[config.mk]
export PLATFORM = asap7
export DESIGN_NAME = irq_pending_latch
export DESIGN_NICKNAME = d
export VERILOG_FILES = /design/src/rtl/irq_pending_latch.sv
export SDC_FILE = /design/constraint.sdc
export NUM_CORES = 1
export LEC_CHECK = 0
export ABC_CLOCK_PERIOD_IN_PS = 1620
export BUFFER_PORTS_ARGS = -buffer_cell BUFx2_ASAP7_75t_R
export CORE_MARGIN = 3
export CORE_UTILIZATION = 60
export CORNER = WC
export CTS_BUF_LIST = BUFx8_ASAP7_75t_R
export DETAILED_ROUTE_END_ITERATION = 8
export GPL_ROUTABILITY_DRIVEN = 1
export HOLD_SLACK_MARGIN = 3.0
export PLACE_DENSITY_LB_ADDON = 0.12
export RECOVER_POWER = 25
export REMOVE_ABC_BUFFERS = 1
export SYNTH_ARGS = -nofsm -noshare
export SYNTH_HDL_FRONTEND = slang
export SYNTH_SLANG_ARGS = --single-unit
[constraint.sdc]
# times in ps, capacitances in fF
create_clock -name clk -period 1620 [get_ports clk]
set_clock_uncertainty 5 [all_clocks]
set_input_delay 243 -clock clk [delete_from_list [all_inputs] [get_ports clk]]
set_output_delay 243 -clock clk [all_outputs]
set_load 2 [all_outputs]
[src/rtl/irq_pending_latch.sv]
// Request synchronizer, edge detector and per-channel pending latch that feeds the 4-to-2 priority encoder.
// Optional build macro IRQ_MASK_EN adds a per-channel mask input that gates events and pending outputs.
module irq_pending_latch #(
    parameter int SYNC_STAGES = 2,
    parameter bit EDGE_MODE   = 1'b1,
    parameter int OVF_W       = 4
) (
    input  logic             clk,
    input  logic             rst_n,
    input  logic [3:0]       req_in,
    input  logic             ack,
    input  logic [1:0]       ack_idx,
    input  logic             clr_ovf,
`ifdef IRQ_MASK_EN
    input  logic [3:0]       mask,
`endif
    output logic             d3,
    output logic             d2,
    output logic             d1,
    output logic             d0,
    output logic             any_pend,
    output logic [OVF_W-1:0] ovf_cnt,
    output logic             err_ack
);

    typedef enum logic {
        IDLE = 1'b0,
        PEND = 1'b1
    } chan_state_e;

    localparam int SUM_W = OVF_W + 3;
    localparam logic [SUM_W-1:0] OVF_MAX = SUM_W'({OVF_W{1'b1}});

    logic [3:0]       sync_q [SYNC_STAGES];
    logic [3:0]       s_d_q;
    logic [3:0]       s;
    chan_state_e      state_q [4];
    chan_state_e      state_d [4];
    logic [3:0]       pend_vec;
    logic [3:0]       mask_eff;
    logic [3:0]       ev;
    logic [3:0]       rise;
    logic [3:0]       clr;
    logic [3:0]       lost;
    logic [2:0]       lost_sum;
    logic [SUM_W-1:0] ovf_wide;
    logic [OVF_W-1:0] ovf_q;
    logic [OVF_W-1:0] ovf_d;
    logic             err_q;

`ifdef IRQ_MASK_EN
    assign mask_eff = mask;
`else
    assign mask_eff = 4'b0000;
`endif

    assign s = sync_q[SYNC_STAGES-1];

    // Synchronizer chain and edge history; both start from 0 so reset release never fakes an edge.
    always_ff @(posedge clk or negedge rst_n) begin
        if (!rst_n) begin
            for (int k = 0; k < SYNC_STAGES; k++) begin
                sync_q[k] <= 4'b0000;
            end
            s_d_q <= 4'b0000;
        end else begin
            sync_q[0] <= req_in;
            for (int k = 1; k < SYNC_STAGES; k++) begin
                sync_q[k] <= sync_q[k-1];
            end
            s_d_q <= s;
        end
    end

    always_comb begin
        for (int i = 0; i < 4; i++) begin
            pend_vec[i] = (state_q[i] == PEND);
        end
    end

    // A lost event is a fresh assertion on an already-pending channel that is not being cleared;
    // a held level in level mode is one assertion, so it is never counted twice.
    always_comb begin
        rise = s & ~s_d_q & ~mask_eff;
        ev   = (EDGE_MODE ? (s & ~s_d_q) : s) & ~mask_eff;
        for (int i = 0; i < 4; i++) begin
            clr[i]     = ack && (ack_idx == 2'(i));
            lost[i]    = rise[i] & pend_vec[i] & ~clr[i];
            state_d[i] = state_q[i];
            case (state_q[i])
                IDLE:    if (ev[i]) state_d[i] = PEND;
                PEND:    if (clr[i] && !ev[i]) state_d[i] = IDLE;
                default: state_d[i] = IDLE;
            endcase
        end
    end

    always_comb begin
        lost_sum = {2'b00, lost[0]} + {2'b00, lost[1]} + {2'b00, lost[2]} + {2'b00, lost[3]};
        ovf_wide = SUM_W'(ovf_q) + SUM_W'(lost_sum);
        if (clr_ovf) begin
            ovf_d = '0;
        end else if (ovf_wide > OVF_MAX) begin
            ovf_d = {OVF_W{1'b1}};
        end else begin
            ovf_d = ovf_wide[OVF_W-1:0];
        end
    end

    always_ff @(posedge clk or negedge rst_n) begin
        if (!rst_n) begin
            for (int i = 0; i < 4; i++) begin
                state_q[i] <= IDLE;
            end
            ovf_q <= '0;
            err_q <= 1'b0;
        end else begin
            for (int i = 0; i < 4; i++) begin
                state_q[i] <= state_d[i];
            end
            ovf_q <= ovf_d;
            err_q <= ack && !pend_vec[ack_idx];
        end
    end

    // Masking hides a stored pending bit without discarding it.
    assign {d3, d2, d1, d0} = pend_vec & ~mask_eff;
    assign any_pend         = |(pend_vec & ~mask_eff);
    assign ovf_cnt          = ovf_q;
    assign err_ack          = err_q;

endmodule
==> flow_metrics.env, run 1 <==
export IMPL_finalSetupViolCount=0
export IMPL_rr_worst_depth=9
export IMPL_ios=20
export IMPL_vdd_ir_drop_worst_mv=0.668
export IMPL_place_ws_ps=864
export IMPL_min_period_over_period=0.422
export IMPL_crit_path_start_kind="input port"
export IMPL_synth_top_area_frac=0.622
export IMPL_synthArstFlopShare=1.00
export IMPL_grt_start_max_net_pins=22
export IMPL_powerDensity_nw_per_um2=1600
export IMPL_place_gp_congestion=0.474
export IMPL_grt_pass1_vias=793
export IMPL_worstReg2RegStart="pend_vec[0]"
export IMPL_path_class="input port to flop"
export IMPL_row_count=16
export IMPL_dr_wl_m3_um=110
export IMPL_yosys_cell_count_top_type="INVx1"
export IMPL_rsz0062_at_grt="no"
export IMPL_grt_pass1_wl_um=369
export IMPL_fill_cells=95
export IMPL_wl_m4_um=28
export IMPL_drc=0
export IMPL_yosysTopAreaCell="DFFASRHQNx1"
export IMPL_portBuffers=19
export IMPL_yosys_register_bits=21
export IMPL_nNetsFinal=136
export IMPL_cp_arrival_ps=734
export IMPL_worstPathMaxFanout=5
export IMPL_reg2reg_slack_ps=1079
export IMPL_max_freq_mhz=1460
export IMPL_syn_area_um2=12.8
export IMPL_fin_ws_ps=936
export IMPL_max_clock_path_buffers=2
export IMPL_drtIter0Drc=15
export IMPL_hold_viol=0
export IMPL_status="finished clean"
export IMPL_tritoncts="done"
export IMPL_cts_buffers=3
export IMPL_hp_class="flop to flop"
export IMPL_p_leak_nw=136
export IMPL_place_area_um2=15.8
export IMPL_cts_setup_buffers=0
export IMPL_min_path_cells=1
export IMPL_cts_num_sinks=21
export IMPL_max_slew_margin=0.567
export IMPL_die_area_um2=113
export IMPL_syn_avg_cell_area_um2=0.158
export IMPL_min_to="s[2]"
export IMPL_core_um2=19.8
export IMPL_wl_m2_um=74
export IMPL_routed_wl_um=226
export IMPL_avgRoutedWirePerCell_um=1.47
export IMPL_ys_seq_area_frac=0.622
export IMPL_synthTopCellsByCount="25 x INVx1, 21 x DFFASRHQNx1, 5 x AND3x1"
export IMPL_gr_total_overflow=0
export IMPL_path_clk_slew_ps=22
export IMPL_synth_area_leaders="DFFASRHQNx1 62%, INVx1 8.5%, FAx1 4.8%"
export IMPL_root_buffer="BUFx8"
export IMPL_fin_setup_tns_ps=0
export IMPL_fp_dieH_um=10.6
export IMPL_via_per_inst=5.11
export IMPL_slew_viol_final=0
export IMPL_yosysUniqueCellTypes=19
export IMPL_drtPass1Iterations=2
export IMPL_die_width_um=10.6
export IMPL_critPathRequiredTime_ps=1670
export IMPL_ys_warn_count=1
export IMPL_cts_hold_repair_buffers=0
export IMPL_ant_nets=0
export IMPL_postCtsResizedCells=0
export IMPL_diodes=0
export IMPL_worst_slew_pin_slew_ps=138
export IMPL_syn_inst=81
export IMPL_ys_flop_type="DFFASRHQNx1"
export IMPL_regToRegEndpoint="ovf_cnt[2]"
export IMPL_min_from="sync_q[6]"
export IMPL_syn2layout_area_growth_pct=27.7
export IMPL_h_tree_depth=1
export IMPL_vias=787
export IMPL_drive_above_1_share=0.279
export IMPL_hpwl_um=193
export IMPL_fin_crit_ps=684
export IMPL_clk_latency_ps=63
export IMPL_fin_area_um2=16.3
export IMPL_grtUsageTotal=0.0264
export IMPL_max_cap_violations=0
export IMPL_initial_utilization=0.646
export IMPL_endpoint_kind="flop"
==> how the worst max path moves through the flow <==
| stage | startpoint | endpoint | slack (ps) | cells past startpoint |
|---|---|---|---|---|
| finish | ack_idx[0] | ovf_cnt[2] | 936 | 12 |
| global route | ack_idx[0] | ovf_cnt[2] | 905 | 12 |
| CTS | ack_idx[0] | ovf_cnt[2] | 932 | 12 |
| detailed placement | ack_idx[0] | ovf_cnt[2] | 864 | 12 |
| global placement | ack_idx[0] | ovf_cnt[2] | 881 | 12 |
| floorplan | ack_idx[0] | ovf_cnt[2] | 936 | 11 |
==> state kept, by name, summed over array words and instances, names as in the netlist <==
| signal | count |
|---|---|
| err_ack | 1 |
| ovf_cnt | 4 |
| pend_vec | 4 |
| s | 4 |
| s_d_q | 4 |
| sync_q | 4 |
==> per-layer routing <==
layer  vias to the layer above  global-route usage  part of all wire
M6                           0                   0                 0
M2                         432              0.0483              0.33
M1                         300                   -                 -
M4                          13              0.0179              0.12
M7                           -                   0                 0
M5                           0              0.0116             0.053
M3                          42              0.0515              0.49
==> cells in the final DEF (no fill, tap or decap) <==
cell	instances
BUFx8	3
OR2x2	1
AND2x2	2
AO21x1	2
INVx3	1
INVx1	25
INVx2	4
FAx1	3
TIEHIx1	21
OA21x2	2
OR3x1	1
OAI22x1	4
AO32x1	1
OR4x1	4
AND3x1	5
AND4x1	1
BUFx2	19
OA211x2	2
DFFASRHQNx1	21
==> metrics by stage <==
stage | utilization | hold WS, ps | std cells | total power [mW]
final | 0.824 | 62.0 | 154 | 0.0261
after detailed placement | 0.795 | 63.9 | 150 | 0.0177
after CTS | 0.824 | 62.7 | 154 | 0.0263
after global routing | 0.824 | 65.3 | 154 | 0.0270
after global placement | 0.795 | 62.4 | 150 | 0.0176
after floorplan | - | 62.2 | 99 | 0.0158
==> cell families (layout without fill, tap and decap cells) <==
family                   after synthesis  in the layout  share of synthesized area
flip-flops                            21             21                      0.622
buffers and inverters                 31             52                      0.123
AO/OA/AOI/OAI                         11             11                      0.103
other                                  1             21                    0.00342
adder cells (fa/ha/maj)                3              3                     0.0478
AND/OR/NAND/NOR                       14             14                      0.101
==> worst max-delay path: stages <==
cell     delay (ps)
BUFx2            30
INVx2            19
AND3x1           32
OR4x1            70
FAx1             61
INVx1            29
FAx1             34
INVx1            29
FAx1             63
INVx1            25
OR3x1            43
OA211x2          54
==> where the power goes <==
| part | internal, mW | leakage [nW] | switching, mW |
|---|---|---|---|
| registers | 0.0108 | 51.0 | 0.00103 |
| clock network | 0.00505 | 10.6 | 0.00364 |
| logic | 0.00253 | 74.6 | 0.00291 |
| total | 0.0184 | 136 | 0.00757 |
==> final cells by class <==
cell class                 instances  area (um^2)  share of cell area
clock buffer                       3        0.525              0.0321
clock inverter                     1       0.0583             0.00357
inverter                          29         1.34              0.0821
multi-input combinational         28         3.22               0.197
sequential                        21         7.96               0.487
tap                               32        0.933              0.0571
tie                               21        0.919              0.0562
timing repair buffer              19         1.39              0.0847
Note: power is estimated with default switching activity, not from simulation.
==> run 2, diff against run 1 <==
--- a/config.mk
+++ b/config.mk
@@ -5,10 +5,10 @@
 export SDC_FILE = /design/constraint.sdc
 export NUM_CORES = 1
 export LEC_CHECK = 0
-export ABC_CLOCK_PERIOD_IN_PS = 1620
+export ABC_CLOCK_PERIOD_IN_PS = 670
 export BUFFER_PORTS_ARGS = -buffer_cell BUFx2_ASAP7_75t_R
 export CORE_MARGIN = 3
-export CORE_UTILIZATION = 60
+export CORE_UTILIZATION = 56
 export CORNER = WC
 export CTS_BUF_LIST = BUFx8_ASAP7_75t_R
 export DETAILED_ROUTE_END_ITERATION = 8
==> constraint.sdc (replaced) <==
# times in ps, capacitances in fF
create_clock -name clk -period 670 [get_ports clk]
set_clock_uncertainty 5 [all_clocks]
set_input_delay 100.5 -clock clk [delete_from_list [all_inputs] [get_ports clk]]
set_output_delay 100.5 -clock clk [all_outputs]
set_load 2 [all_outputs]
==> run 2 against run 1 <==
Die area increased by 3.1%. Non-clock buffer count unchanged. Final area about the same. Utilization decreased by 2.9 points. Register-to-register slack got worse by 950 ps. Total power increased by 140%. Routed wire length decreased by 2.7%.
==> flow_metrics.env, run 2 (same netlist as run 1, synthesis figures left out) <==
export IMPL_rsz0062_at_grt="no"
export IMPL_worstPathCellList="OR4x1, FAx1, INVx1, FAx1, INVx1, FAx1, INVx1, OR3x1, OA211x2"
export IMPL_max_slew_margin=0.584
export IMPL_syn2layout_area_growth_pct=27.6
export IMPL_powerDensity_nw_per_um2=3820
export IMPL_cts_buffers=3
export IMPL_ant_nets=0
export IMPL_path_class="flop to flop"
export IMPL_max_clock_path_buffers=2
export IMPL_h_tree_depth=1
export IMPL_grt_start_max_net_pins=22
export IMPL_drc=0
export IMPL_cts_hold_repair_buffers=0
export IMPL_hold_viol=0
export IMPL_fill_cells=96
export IMPL_gr_total_overflow=0
export IMPL_root_buffer="BUFx8"
export IMPL_grt_pass1_wl_um=368
export IMPL_worst_slew_pin_slew_ps=133
export IMPL_slew_viol_final=0
export IMPL_diodes=0
export IMPL_via_per_inst=5.01
export IMPL_postCtsResizedCells=0
export IMPL_place_gp_congestion=0.463
export IMPL_avgRoutedWirePerCell_um=1.43
export IMPL_drive_above_1_share=0.270
export IMPL_max_cap_violations=0
export IMPL_grtUsageTotal=0.0258
export IMPL_drtPass1Iterations=2
export IMPL_fin_setup_tns_ps=0
export IMPL_layout_common_cells="26 x INVx1, 21 x DFFASRHQNx1, 21 x TIEHIx1"
export IMPL_nNetsFinal=136
export IMPL_drtIter0Drc=19
export IMPL_max_freq_mhz=1840
export IMPL_cpMaxStageDelayCell="DFFASRHQNx1"
export IMPL_portBuffers=19
export IMPL_hpwl_um=186
export IMPL_max_stage_delay_ps=116
export IMPL_status="finished clean"
export IMPL_p_leak_nw=136
export IMPL_path_clk_slew_ps=21
export IMPL_row_count=16
export IMPL_hp_class="input port to flop"
export IMPL_worstPathMaxFanout=5
export IMPL_die_area_um2=116
export IMPL_layout_commonest_cell="INVx1"
export IMPL_tritoncts="done"
export IMPL_die_width_um=10.8
export IMPL_vias=772
export IMPL_crit_family="adder cells"
export IMPL_crit_path_start_kind="flop"
export IMPL_min_period_over_period=0.811
export IMPL_routed_wl_um=220
export IMPL_endpoint_kind="flop"
export IMPL_cts_num_sinks=21
export IMPL_fin_hold_ws_ps=32.9
export IMPL_core_um2=20.5
export IMPL_path_buf_inv=3
export IMPL_initial_utilization=0.624
export IMPL_fin_crit_ps=543
export IMPL_vdd_ir_drop_worst_mv=1.62
export IMPL_critPathRequiredTime_ps=722
export IMPL_finalSetupViolCount=0
export IMPL_fp_dieH_um=10.8
export IMPL_clk_latency_ps=63
export IMPL_cp_arrival_ps=595
export IMPL_power_mw=0.0625
export IMPL_cts_setup_buffers=0
export IMPL_ios=20
export IMPL_grt_pass1_vias=811
[run 2: per-stage QoR]
stage | util | worst slack, ps | cells | area (um^2)
finish | 0.795 | 127 | 154 | 16.3
global route | 0.795 | 93.7 | 154 | 16.3
CTS | 0.795 | 122 | 154 | 16.3
detailed placement | 0.768 | 58.5 | 150 | 15.8
global placement | 0.768 | 69.8 | 150 | 15.8
floorplan | - | 129 | 99 | 13.4
[run 2: path summary, 6_finish.rpt]
kind / cells past startpoint / endpoint / startpoint / slack, ps
worst max register to register: 9 / ovf_cnt[2] / pend_vec[0] / 127
worst min-delay path: 1 / sync_q[5] / req_in[1] / 33
max in group asynchronous: 1 / s[2] / rst_n / 580
min in group asynchronous: 1 / ovf_cnt[1] / rst_n / 50
worst max-delay path: 9 / ovf_cnt[2] / pend_vec[0] / 127
worst min register to register: 1 / s[0] / sync_q[4] / 61
[run 2: where the power goes]
group / leakage [nW] / internal (mW) / switching (mW)
combinational: 74.6 / 0.00612 / 0.00699
clock: 10.3 / 0.0121 / 0.00840
sequential: 51.0 / 0.0262 / 0.00249
[run 2: area by class of cell]
class / instances / area, um^2 / area share
clock buffers: 3 / 0.525 / 0.0321
clock inverters: 1 / 0.0437 / 0.00268
inverters: 29 / 1.34 / 0.0821
multi-input cells: 28 / 3.22 / 0.197
flip-flops and latches: 21 / 7.96 / 0.488
well taps: 32 / 0.933 / 0.0571
tie cells: 21 / 0.919 / 0.0563
repair buffers: 19 / 1.39 / 0.0848
[run 2: layer usage]
layer | track usage | up-vias | wire length [um]
M2 | 0.0491 | 419 | 69
M6 | 0 | 0 | 0
M5 | 0.0117 | 0 | 11
M1 | - | 300 | -
M4 | 0.0222 | 12 | 36
M7 | 0 | - | 0
M3 | 0.0452 | 41 | 102
==> run 3, diff against run 2 <==
--- a/config.mk
+++ b/config.mk
@@ -5,7 +5,7 @@
 export SDC_FILE = /design/constraint.sdc
 export NUM_CORES = 1
 export LEC_CHECK = 0
-export ABC_CLOCK_PERIOD_IN_PS = 670
+export ABC_CLOCK_PERIOD_IN_PS = 560
 export BUFFER_PORTS_ARGS = -buffer_cell BUFx2_ASAP7_75t_R
 export CORE_MARGIN = 3
 export CORE_UTILIZATION = 56
==> constraint.sdc (replaced) <==
# times in ps, capacitances in fF
create_clock -name clk -period 560 [get_ports clk]
set_clock_uncertainty 5 [all_clocks]
set_input_delay 84 -clock clk [delete_from_list [all_inputs] [get_ports clk]]
set_output_delay 84 -clock clk [all_outputs]
set_load 2 [all_outputs]
==> run 3 against run 2 <==
Sequential power increased by 18%. Combinational power increased by 31%. Cell count grew 6.5%. Clock-buffer cell count did not move. Register-to-register slack got worse by 90 ps. Non-clock buffer count up 10. Maximum frequency is 3.9% higher. Largest cell class unchanged. Highest routed layer unchanged.
==> flow_metrics.env, run 3 (same netlist as run 1, synthesis figures left out) <==
export IMPL_drtIter0Drc=11
export IMPL_slew_viol_final=0
export IMPL_crit_path_start_kind="flop"
export IMPL_path_class="flop to flop"
export IMPL_grt_pass1_vias=817
export IMPL_h_tree_depth=1
export IMPL_row_count=16
export IMPL_die_width_um=10.8
export IMPL_cts_hold_repair_buffers=0
export IMPL_fp_dieH_um=10.8
export IMPL_critPathCapture="ovf_cnt[3]"
export IMPL_die_area_um2=116
export IMPL_rr_worst_depth=9
export IMPL_cts_setup_buffers=0
export IMPL_drtPass1Iterations=2
export IMPL_portBuffers=19
export IMPL_via_per_inst=5.13
export IMPL_grt_pass1_wl_um=369
export IMPL_core_um2=20.5
export IMPL_endpoint_kind="flop"
export IMPL_worstReg2RegStart="s[0]"
export IMPL_regToRegEndpoint="ovf_cnt[3]"
export IMPL_cts_buffers=3
export IMPL_cp_arrival_ps=554
export IMPL_clk_latency_ps=64
export IMPL_finalSetupViolCount=0
export IMPL_ios=20
export IMPL_worst_slew_pin_slew_ps=136
export IMPL_place_gp_congestion=0.458
export IMPL_grt_start_max_net_pins=22
export IMPL_drc=0
export IMPL_power_mw=0.0764
export IMPL_critPathRequiredTime_ps=591
export IMPL_initial_utilization=0.624
export IMPL_drive_above_1_share=0.333
export IMPL_powerDensity_nw_per_um2=4470
export IMPL_rsz0062_at_grt="no"
export IMPL_ant_nets=0
export IMPL_nNetsFinal=146
export IMPL_diodes=0
export IMPL_tritoncts="done"
export IMPL_reg2reg_slack_ps=37
export IMPL_status="finished clean"
export IMPL_fin_ws_ps=37.0
export IMPL_startpoint="s[0]"
export IMPL_cts_num_sinks=21
export IMPL_fin_util=0.832
export IMPL_max_freq_mhz=1910
export IMPL_register_area_um2=7.96
export IMPL_p_leak_nw=149
export IMPL_postCtsResizedCells=0
export IMPL_syn2layout_area_growth_pct=33.4
export IMPL_vias=841
export IMPL_path_clk_slew_ps=23
export IMPL_multiInputGateArea_um2=3.22
export IMPL_min_period_over_period=0.934
export IMPL_fin_hold_ws_ps=15.0
export IMPL_grtUsageTotal=0.0258
export IMPL_vdd_ir_drop_worst_mv=1.99
export IMPL_hp_class="input port to flop"
export IMPL_layout_commonest_cell="BUFx2"
export IMPL_layout_common_cells="29 x BUFx2, 25 x INVx1, 21 x DFFASRHQNx1, 21 x TIEHIx1, 5 x AND3x1"
export IMPL_worstPathMaxFanout=3
export IMPL_hpwl_um=188
export IMPL_avgRoutedWirePerCell_um=1.40
export IMPL_max_clock_path_buffers=2
export IMPL_routed_wl_um=229
export IMPL_fill_cells=95
export IMPL_gr_total_overflow=0
export IMPL_root_buffer="BUFx8"
export IMPL_max_cap_violations=0
export IMPL_place_ws_ps=-3.95
export IMPL_max_slew_margin=0.575
export IMPL_fin_crit_ps=523
export IMPL_hold_viol=0
run 3: worst min path at each step:
stage / startpoint / to / slack [ps] / depth (start not counted)
after floorplan: rst_n / err_ack / 51 / 0
after global placement: sync_q[4] / s[0] / 63 / 1
after detailed placement: sync_q[7] / s[3] / 65 / 1
after CTS: req_in[1] / sync_q[5] / 15 / 1
after global routing: req_in[2] / sync_q[6] / 13 / 1
final: req_in[1] / sync_q[5] / 15 / 1
run 3: per-layer routing:
metal | wire (um) | track usage | share of wire | vias to the layer above
M7 | 0 | 0 | 0 | -
M5 | 8 | 0.0103 | 0.035 | 0
M4 | 37 | 0.0204 | 0.16 | 12
M3 | 105 | 0.0470 | 0.46 | 55
M2 | 78 | 0.0494 | 0.34 | 454
M6 | 0 | 0 | 0 | 0
M1 | - | - | - | 320
run 3: metrics by stage:
step	cells	area, um^2	setup TNS, ps
after CTS	164	17.1	0
final	164	17.1	0
after global routing	164	17.1	0
after detailed placement	160	16.5	-4.66
after floorplan	99	13.4	0
after global placement	160	16.5	0
run 3: power by group:
| group | switching [mW] | internal [mW] |
|---|---|---|
| registers | 0.00264 | 0.0313 |
| logic | 0.00902 | 0.00822 |
| clock network | 0.0104 | 0.0146 |
| total | 0.0221 | 0.0542 |
run 3: area by class of cell:
| cell class | instances | area share |
|---|---|---|
| clock buffer | 3 | 0.0307 |
| tie | 21 | 0.0538 |
| clock inverter | 1 | 0.00342 |
| tap | 32 | 0.0547 |
| timing repair buffer | 29 | 0.124 |
| multi-input combinational | 28 | 0.189 |
| inverter | 29 | 0.0786 |
| sequential | 21 | 0.466 |
run 3: worst max-delay path, cell delays in order, from the launching register on:
cell         delay (ps)
DFFASRHQNx1         108
OR4x1                74
FAx1                 57
INVx1                29
FAx1                 35
INVx1                30
FAx1                 54
BUFx2                47
AO21x1               27
AND2x2               29
